`src/rtl/bitty_fetch_sequencer_if.sv`:
```
// Fetch-side bus of the bitty fetch sequencer: the synchronous instruction
// memory read port plus the instruction/enable/done handshake with the control unit.
interface bitty_fetch_sequencer_if #(
    parameter int ADDR_W = 8,
    parameter int DATA_W = 16
);
    logic              imem_rd;
    logic [ADDR_W-1:0] imem_addr;
    logic [DATA_W-1:0] imem_rdata;
    logic [DATA_W-1:0] instruction;
    logic              en_i;
    logic              en_s;
    logic              en_c;
    logic              done;

    // Sequencer side.
    modport master (
        output imem_rd, imem_addr, instruction, en_i, en_s, en_c,
        input  imem_rdata, done
    );

    // Memory / control-unit side.
    modport slave (
        input  imem_rd, imem_addr, instruction, en_i, en_s, en_c,
        output imem_rdata, done
    );
endinterface

```
`src/rtl/bitty_fetch_sequencer.sv`:
```
// Upstream stage of the bitty control unit: fetches instructions, holds them,
// sequences the en_i/en_s/en_c enables, waits for done, and watches for a stuck unit.
module bitty_fetch_sequencer #(
    parameter int ADDR_W       = 8,
    parameter int DATA_W       = 16,
    parameter int WAIT_TIMEOUT = 32
) (
    input  logic                       clk,
    input  logic                       reset,
    input  logic                       run,
    input  logic [ADDR_W:0]            prog_len,
    bitty_fetch_sequencer_if.master    bus,
    output logic [ADDR_W-1:0]          pc,
    output logic [15:0]                retired,
    output logic                       busy,
    output logic                       halted,
    output logic                       err
);
    localparam logic [2:0] S_IDLE  = 3'd0;
    localparam logic [2:0] S_FETCH = 3'd1;
    localparam logic [2:0] S_LATCH = 3'd2;
    localparam logic [2:0] S_EN_I  = 3'd3;
    localparam logic [2:0] S_EN_S  = 3'd4;
    localparam logic [2:0] S_EN_C  = 3'd5;
    localparam logic [2:0] S_WAIT  = 3'd6;
    localparam logic [2:0] S_HALT  = 3'd7;

    localparam int             WD_W    = $clog2(WAIT_TIMEOUT);
    localparam logic [WD_W-1:0] WD_LAST = WD_W'(WAIT_TIMEOUT - 1);

    logic [2:0]        state;
    logic [2:0]        state_nx;
    logic [WD_W-1:0]   wd;
    logic [DATA_W-1:0] instr_q;

    // PC compares are done one bit wider so prog_len = 2^ADDR_W is reachable.
    logic [ADDR_W:0] pc_ext;
    logic            fetch_ok;
    logic            last_instr;
    logic            wd_expired;

    assign pc_ext     = {1'b0, pc};
    assign fetch_ok   = pc_ext < prog_len;
    assign last_instr = (pc_ext + 1'b1) >= prog_len;
    assign wd_expired = wd == WD_LAST;

    always_comb begin
        // NOTE: default first so every path assigns state_nx and no latch is inferred.
        state_nx = state;
        case (state)
            S_IDLE:  if (run && !err && fetch_ok) state_nx = S_FETCH;
            S_FETCH: state_nx = S_LATCH;
            S_LATCH: state_nx = S_EN_I;
            S_EN_I:  state_nx = S_EN_S;
            S_EN_S:  state_nx = S_EN_C;
            S_EN_C:  state_nx = S_WAIT;
            S_WAIT: begin
                if (bus.done) begin
                    if (last_instr)
                        state_nx = S_HALT;
                    else if (run)
                        state_nx = S_FETCH;
                    else
                        state_nx = S_IDLE;
                end else if (wd_expired) begin
                    state_nx = S_HALT;
                end
            end
            S_HALT:  if (!run) state_nx = S_IDLE;
            default: state_nx = S_IDLE;
        endcase
    end

    always_ff @(posedge clk or posedge reset) begin
        // NOTE: sequential state uses non-blocking assignments so every register
        // samples pre-edge values regardless of statement order.
        if (reset) begin
            state   <= S_IDLE;
            pc      <= '0;
            retired <= '0;
            instr_q <= '0;
            wd      <= '0;
            err     <= 1'b0;
        end else begin
            state <= state_nx;
            case (state)
                S_LATCH: instr_q <= bus.imem_rdata;
                S_EN_C:  wd <= '0;
                S_WAIT: begin
                    if (bus.done) begin
                        retired <= retired + 16'd1;
                        pc      <= pc + 1'b1;
                    end else if (wd_expired) begin
                        err <= 1'b1;
                    end else begin
                        wd <= wd + 1'b1;
                    end
                end
                S_HALT: begin
                    if (!run) begin
                        pc      <= '0;
                        retired <= '0;
                    end
                end
                default: ;
            endcase
        end
    end

    // Every strobe is a pure decode of the registered state.
    assign bus.imem_rd     = state == S_FETCH;
    assign bus.imem_addr   = pc;
    assign bus.instruction = instr_q;
    assign bus.en_i        = state == S_EN_I;
    assign bus.en_s        = state == S_EN_S;
    assign bus.en_c        = state == S_EN_C;
    assign busy            = (state != S_IDLE) && (state != S_HALT);
    assign halted          = state == S_HALT;
endmodule

```
`src/flat_wrapper.sv`:
```
// flat-port wrapper written by rule: the top's interface ports become plain ports
module bitty_fetch_sequencer_flat 
#(
    parameter int ADDR_W       = 8,
    parameter int DATA_W       = 16,
    parameter int WAIT_TIMEOUT = 32
)
  (clk, reset, run, prog_len, pc, retired, busy, halted, err, bus_imem_rd, bus_imem_addr, bus_instruction, bus_en_i, bus_en_s, bus_en_c, bus_imem_rdata, bus_done);
  bitty_fetch_sequencer_if #(.ADDR_W(ADDR_W), .DATA_W(DATA_W)) bus_i ();
  input  logic clk;
  input  logic reset;
  input  logic run;
  input  logic [ADDR_W:0] prog_len;
  output logic [ADDR_W-1:0] pc;
  output logic [15:0] retired;
  output logic busy;
  output logic halted;
  output logic err;
  output wire logic [$bits(bus_i.imem_rd)-1:0] bus_imem_rd;
  output wire logic [$bits(bus_i.imem_addr)-1:0] bus_imem_addr;
  output wire logic [$bits(bus_i.instruction)-1:0] bus_instruction;
  output wire logic [$bits(bus_i.en_i)-1:0] bus_en_i;
  output wire logic [$bits(bus_i.en_s)-1:0] bus_en_s;
  output wire logic [$bits(bus_i.en_c)-1:0] bus_en_c;
  input wire logic [$bits(bus_i.imem_rdata)-1:0] bus_imem_rdata;
  input wire logic [$bits(bus_i.done)-1:0] bus_done;
  assign bus_imem_rd = bus_i.imem_rd;
  assign bus_imem_addr = bus_i.imem_addr;
  assign bus_instruction = bus_i.instruction;
  assign bus_en_i = bus_i.en_i;
  assign bus_en_s = bus_i.en_s;
  assign bus_en_c = bus_i.en_c;
  assign bus_i.imem_rdata = bus_imem_rdata;
  assign bus_i.done = bus_done;
  bitty_fetch_sequencer #(.ADDR_W(ADDR_W), .DATA_W(DATA_W), .WAIT_TIMEOUT(WAIT_TIMEOUT)) u_core (.clk(clk), .reset(reset), .run(run), .prog_len(prog_len), .bus(bus_i), .pc(pc), .retired(retired), .busy(busy), .halted(halted), .err(err));
endmodule
```
`config.mk`:
```
export PLATFORM = ihp-sg13g2
export DESIGN_NAME = bitty_fetch_sequencer_flat
export DESIGN_NICKNAME = d
export VERILOG_FILES = /design/src/rtl/bitty_fetch_sequencer_if.sv /design/src/rtl/bitty_fetch_sequencer.sv /design/src/flat_wrapper.sv
export SDC_FILE = /design/constraint.sdc
export NUM_CORES = 1
export LEC_CHECK = 0
export ABC_AREA = 0
export BUFFER_PORTS_ARGS = -buffer_cell sg13g2_buf_4
export CAP_MARGIN = 20
export CORE_ASPECT_RATIO = 1.4
export CORE_UTILIZATION = 58
export DETAILED_ROUTE_END_ITERATION = 7
export HOLD_SLACK_MARGIN = 0.1
export PLACE_DENSITY = 0.87
export SYNTH_ARGS = -nofsm -noshare
export SYNTH_HDL_FRONTEND = slang
export SYNTH_SLANG_ARGS = --single-unit
```
`constraint.sdc`:
```
create_clock -name clk -period 3.5 [get_ports clk]
set_input_delay 0.175 -clock clk [delete_from_list [all_inputs] [get_ports clk]]
set_output_delay 0.175 -clock clk [all_outputs]
set_load 0.1 [all_outputs]
```
==> results of run 1 <==
where the power goes:
part / internal (mW) / switching (mW)
combinational: 0.346 / 0.835
sequential: 0.979 / 0.0776
clock: 0.101 / 0.121
cell usage after synthesis (2+ instances only):
cell type	count
nor2b_1	7
a21o_1	2
nand2_1	27
buf_2	6
nor3_1	9
o21ai_1	42
and3_1	2
nor2_1	37
inv_1	20
and4_1	3
a221oi_1	6
buf_8	3
a21oi_1	17
dfrbpq_1	49
xor2_1	7
nor4_1	2
and2_1	5
a22oi_1	5
or2_1	4
nand3_1	10
mux2_1	19
xnor2_1	12
buf_1	15
nor2_2	3
nand4_1	6
nand2b_1	5
cell type report:
cell class	count	area share [%]
clock inverter	7	0.585
sequential	49	36.8
timing repair buffer	111	21.6
multi-input combinational	236	37.3
clock buffer	9	2.01
inverter	20	1.67
worst register-to-register path: stages (launching register included):
cell and delay, ns:
dfrbpq_1 0.19, buf_1 0.14, buf_1 0.18, and3_1 0.21, nor3_1 0.07, o21ai_1 0.11
nand4_1 0.17, o21ai_1 0.18, a21oi_2 0.10, a221oi_1 0.14
through the flow:
step / power (mW) / utilization (%) / hold slack (ns)
2_1_floorplan: 1.95 / - / 0.262
3_5_place_dp: 2.25 / 73.1 / 0.284
4_1_cts: 2.47 / 75.0 / 0.122
3_3_place_gp: 2.23 / 73.1 / 0.273
5_1_grt: 2.55 / 75.0 / 0.108
6_report: 2.46 / 75.0 / 0.134
worst min path at each step:
stage	from	endpoint	slack, ns	cells past startpoint
after floorplan	u_core.wd[4]	u_core.wd[4]	0.26	2
after global placement	u_core.wd[4]	u_core.wd[4]	0.27	2
after detailed placement	u_core.wd[4]	u_core.wd[4]	0.28	2
after CTS	bus_imem_rdata[7]	u_core.bus.instruction[7]	0.12	2
after global routing	bus_imem_rdata[7]	u_core.bus.instruction[7]	0.11	2
final	bus_imem_rdata[7]	u_core.bus.instruction[7]	0.13	2
cells by family (layout without fill, tap and decap cells):
family	count (synthesis)	count (layout)	share of synthesized area, %
buf+inv	45	147	6.89
xor+xnor	19	19	5.32
compound gates	73	73	13.8
simple gates	125	125	21.1
mux	19	19	6.65
flops	49	49	46.3
registers in the layout (all words and copies together) (netlist names):
signal                  cells
u_core.bus.instruction     16
u_core.retired             16
u_core.bus.imem_addr        8
u_core.wd                   5
u_core.state                3
u_core.err                  1
metal layers:
layer   wire length [um]  share of wire [%]  global-route usage (%)  vias to the layer above
Metal4               487                4.7                       0                        0
Metal2              6010                 57                    25.1                     1170
Metal1                 -                  -                       -                     1358
Metal3              3960                 38                    11.4                       92
Metal5                 0                  0                       0                        -
==> results_dict.tcl, run 1 <==
set metrics [dict create \
    clkTransAtPathRegs_ns 0.05 \
    endpoint "u_core.state[0]" \
    drive_gt1_share_pct 22.9 \
    drv_fanout 0 \
    hpwl_um 8540 \
    firstDrtPassIters 4 \
    worstPathArrival_ns 1.72 \
    finalSetupTns_ns 0 \
    core_um2 8680 \
    synthTopCellsByArea "dfrbpq_1, o21ai_1, mux2_1" \
    portBuffers 83 \
    skew_ns 0.00585 \
    placed_cell_area_um2 6350 \
    synthCells 330 \
    reg2reg_slack_ns 1.87 \
    slew_viol_final 0 \
    synthFlopType "dfrbpq_1" \
    crit_cells 9 \
    synth_top_area_share_pct 46.3 \
    diodes 0 \
    cp_cell_sequence "buf_1 -> buf_1 -> and3_1 -> nor3_1 -> o21ai_1 -> nand4_1 -> o21ai_1 -> a21oi_2 -> a221oi_1" \
    peakVddDrop_v 0.00477 \
    rsz0062_at_grt "false" \
    cpPeakStageDelay_ns 0.21 \
    area_growth_pct 25.6 \
    end_kind "flop" \
    seq_area_um2 2400 \
    fmax_ghz 0.612 \
    grt_start_max_net_pins 9 \
    dieHeight_um 147 \
    hold_path.class "in2reg" \
    synth_cell_types 33 \
    min_period_over_period_pct 46.7 \
    powerDensity_nw_per_um2 377 \
    final_antenna_net_count 0 \
    cp.required_ns 3.58 \
    grt_first_pass_wirelength_um 16800 \
    mostFrequentLayoutCells "buf_4, dfrbpq_1, o21ai_1, nor2_1, buf_1" \
    synth.avg_cell_area_um2 15.7 \
    power.leakage_nw 183 \
    outcome "completed" \
    crit_fanout 8 \
    synth_top_area_cell "dfrbpq_1" \
    criticalPathCategory "reg2reg" \
    setup_slack_ns 1.87 \
    stdcell_count 432 \
    finalSetupViolCount 0 \
    clk_latency_ns 0.23 \
    placed_cells 416 \
    vias 2620 \
    ys_warn_count 1 \
    viasPerCell 6.06 \
    startpoint "u_core.bus.imem_addr[0]" \
    numClockSinks 49 \
    fin_area_um2 6520 \
    worstMarginPinSlew_ns 0.282 \
    postCtsResizedCells 0 \
    crit_family "compound AO/OA/AOI/OAI gates" \
    dpl_worst_slack_ns 1.90 \
    drt-total-wl_um 10500 \
    clockBufferDepth 2 \
    syn_nets 359 \
    hold_viol 0 \
    period_minus_slack_ns 1.63 \
    fill_cells 383 \
    mostFrequentLayoutCell "buf_4" \
    grt_pass1_vias 2592 \
    syn_area_um2 5190 \
    ctsHoldBuffers 0 \
    start_util_pct 59.7 \
    drv_cap 0 \
    critPathSlowestCell "and3_1" \
    path_buf_inv 2 \
    crit_path_start_kind "flop" \
    taps 0 \
    drt_iter0_drc 189 \
    antenna_found_initial 0 \
    grt_usage_pct 8.79 \
    synth-seq-cells 49 \
    slew_headroom_pct 88.7 \
    cts_root_buf "buf_4" \
    htreeDepth 3 \
    drc 0 \
    numCtsBuffers 9 \
    overflow 0 \
    multi_input_area_um2 2430 \
    wl_per_cell_um 24.2 \
    rows 29 \
    tritoncts "done" \
    die_area_um2 16900 \
    ios 84 \
    ys_seq_area_share_pct 46.3 \
    r2r-end "u_core.state[0]" \
    rr_worst_depth 9 \
    globalplace.congestion 0.534 \
    post-cts-setup-buffers 0 \
    die_w_um 115 \
    reg2reg_from "u_core.bus.imem_addr[0]" \
    nNetsFinal 456 \
]
(Power assumes the default switching activity.)
==> inputs of run 2 (changes only) <==
ABC_AREA = 1   (was 0)
CORE_UTILIZATION = 47   (was 58)
PLACE_DENSITY = 0.77   (was 0.87)
clock period = 1.4 ns   (was 3.5 ns; I/O delays follow)
==> run 2 against run 1 <==
Compared with the run above: the flow now finishes with violations (negative setup slack); critical path depth grew 4; clock skew about the same; global-route usage is 0.73 points lower; largest cell class is now registers.
==> results_dict.tcl, run 2 <==
set metrics [dict create \
    antenna_found_initial 0 \
    area_growth_pct 45.3 \
    finalSetupViolCount 3 \
    core_um2 9420 \
    synthTopCellsByArea "dfrbpq_1, nand2_1, mux2_1" \
    drt-total-wl_um 10600 \
    firstDrtPassIters 4 \
    numCtsBuffers 9 \
    grt_first_pass_wirelength_um 16300 \
    rr_worst_depth 13 \
    outcome "complete, but fails checks" \
    nNetsFinal 486 \
    synth.avg_cell_area_um2 15.1 \
    diodes 0 \
    violations "negative setup slack" \
    numClockSinks 49 \
    setup_slack_ns -0.103 \
    ys_warn_count 1 \
    syn_nets 333 \
    busiest_layer "Metal2" \
    synth-seq-cells 49 \
    synth_top_area_cell "dfrbpq_1" \
    multi_input_area_um2 1920 \
    drc 0 \
    rows 30 \
    reg2reg_from "u_core.bus.imem_addr[0]" \
    synth_top_area_share_pct 52.2 \
    startpoint "u_core.bus.imem_addr[0]" \
    rsz0062_at_grt "true" \
    fill_cells 437 \
    grt_start_max_net_pins 9 \
    die_area_um2 18000 \
    drv_cap 0 \
    slew_viol_final 0 \
    dieHeight_um 152 \
    clkTransAtPathRegs_ns 0.05 \
    dr_wl_metal3_um 4510 \
    cp.required_ns 1.52 \
    r2r-end "u_core.state[2]" \
    drv_fanout 0 \
    vias 2446 \
    min_period_over_period_pct 107 \
    seq_area_um2 2430 \
    skew_ns 0.00562 \
    ys_seq_area_share_pct 52.2 \
    portBuffers 83 \
    powerDensity_nw_per_um2 1100 \
    grt.metal2_usage_pct 21.5 \
    synthCells 304 \
    cts_root_buf "buf_4" \
    worstMarginPinSlew_ns 0.244 \
    synth_cell_types 24 \
    yosys-top-cells-count "nand2_1, inv_1, dfrbpq_1" \
    final_antenna_net_count 0 \
    mostFrequentLayoutCell "buf_4" \
    drt_iter0_drc 129 \
    worstPathArrival_ns 1.62 \
    grt_use_metal3_pct 11.8 \
    start_util_pct 48.8 \
    peakVddDrop_v 0.0112 \
    mostFrequentLayoutCells "buf_4, inv_1, nand2_1, buf_1, dfrbpq_1" \
    clk_latency_ns 0.23 \
    grt.metal4_usage_pct 0 \
    tritoncts "done" \
    end_kind "flop" \
    routedLengthmetal2_um 5840 \
    globalplace.congestion 0.510 \
    hpwl_um 8030 \
    die_w_um 119 \
    criticalPathCategory "reg2reg" \
    crit_fanout 5 \
    grt_pass1_vias 2435 \
    syn_area_um2 4600 \
    taps 0 \
    design_power_total_mw 7.33 \
    slew_headroom_pct 90.3 \
    grt_usage_pct 8.06 \
    period_minus_slack_ns 1.50 \
    clockBufferDepth 2 \
    holdWs_ns 0.220 \
    overflow 0 \
    drive_gt1_share_pct 30.5 \
    wl_per_cell_um 22.9 \
    power.leakage_nw 228 \
    reg2reg_slack_ns -0.10 \
    crit_path_start_kind "flop" \
    synthFlopType "dfrbpq_1" \
    hold_viol 0 \
    viasPerCell 5.29 \
    hold_path.class "in2async" \
    yosysMostFrequentCell "nand2_1" \
    metal4WireLength_um 230 \
    htreeDepth 3 \
    fmax_ghz 0.666 \
    finalSetupTns_ns -0.297 \
    ios 84 \
]
-- run 2: changes by cell type after synthesis, sizes merged, moves of 4 or more --
cell / before / now
o21ai: 42 / 23
xnor2: 12 / 6
nand2: 28 / 53
buf: 25 / 9
xor2: 7 / 1
and2: 5 / 1
a21oi: 18 / 14
a221oi: 6 / 0
inv: 20 / 51
nor2: 40 / 35
-- run 2: critical path, stage by stage, from the launching register on --
cell      delay [ns]
dfrbpq_2        0.21
nand3_1         0.12
nor2_2          0.11
nand3_1         0.11
nand2b_2        0.14
xnor2_1         0.13
a22oi_1         0.13
nand2_1         0.08
nand2_2         0.04
nand3_1         0.10
inv_1           0.06
nor2_2          0.04
nor2b_1         0.06
o21ai_1         0.06
-- run 2: worst max-delay path by stage --
stage,end,slack [ns]
detailed placement,u_core.state[1],-0.08
finish,u_core.state[2],-0.10
global route,u_core.state[2],-0.26
CTS,u_core.state[2],-0.06
floorplan,u_core.state[1],-0.25
global placement,u_core.state[1],-0.01
-- run 2: kinds of logic (layout without fill, tap and decap cells) --
family	count (synthesis)	after routing	share of synthesized area, %
XOR/XNOR	7	7	2.21
AND/OR/NAND/NOR	131	131	23.5
flip-flops	49	49	52.2
multiplexers	16	16	6.31
AO/OA/AOI/OAI	41	41	8.24
buffers and inverters	60	218	7.50
-- run 2: per-stage QoR --
| step | cells | area, um^2 | worst slack [ns] | util [%] |
|---|---|---|---|---|
| 2_1_floorplan | 304 | 4640 | -0.254 | - |
| 3_5_place_dp | 413 | 6050 | -0.0823 | 64.2 |
| 3_3_place_gp | 413 | 6050 | -0.0108 | 64.2 |
| 4_1_cts | 456 | 6600 | -0.0550 | 70.1 |
| 6_report | 462 | 6680 | -0.103 | 70.9 |
| 5_1_grt | 462 | 6680 | -0.257 | 70.9 |
-- run 2: where the power goes --
part,internal [mW],total [mW],switching [mW]
Clock,0.252,0.561,0.309
Sequential,2.61,2.84,0.230
Combinational,1.17,3.93,2.75
Total,4.03,7.33,3.29
-- run 2: final cells by class --
| type | instances | area share, % |
|---|---|---|
| sequential | 49 | 36.3 |
| multi-input combinational | 195 | 28.7 |
| timing repair buffer | 151 | 28.2 |
| inverter | 51 | 4.21 |
| clock buffer | 9 | 1.96 |
| clock inverter | 7 | 0.570 |
-- run 2: repair_timing --
action                                 CTS  global route
hold buffers                            18             0
endpoints found under the hold margin   19             0
setup buffers                            9             9
setup endpoints to repair                4             8
gates resized for setup                  7             8
pin swaps                                2            15
-- run 2: metal layers --
metal | part of all wire, % | vias to the layer above
Metal1 | - | 1319
Metal2 | 55 | 1078
Metal3 | 43 | 49
Metal4 | 2.2 | 0
Metal5 | 0 | -
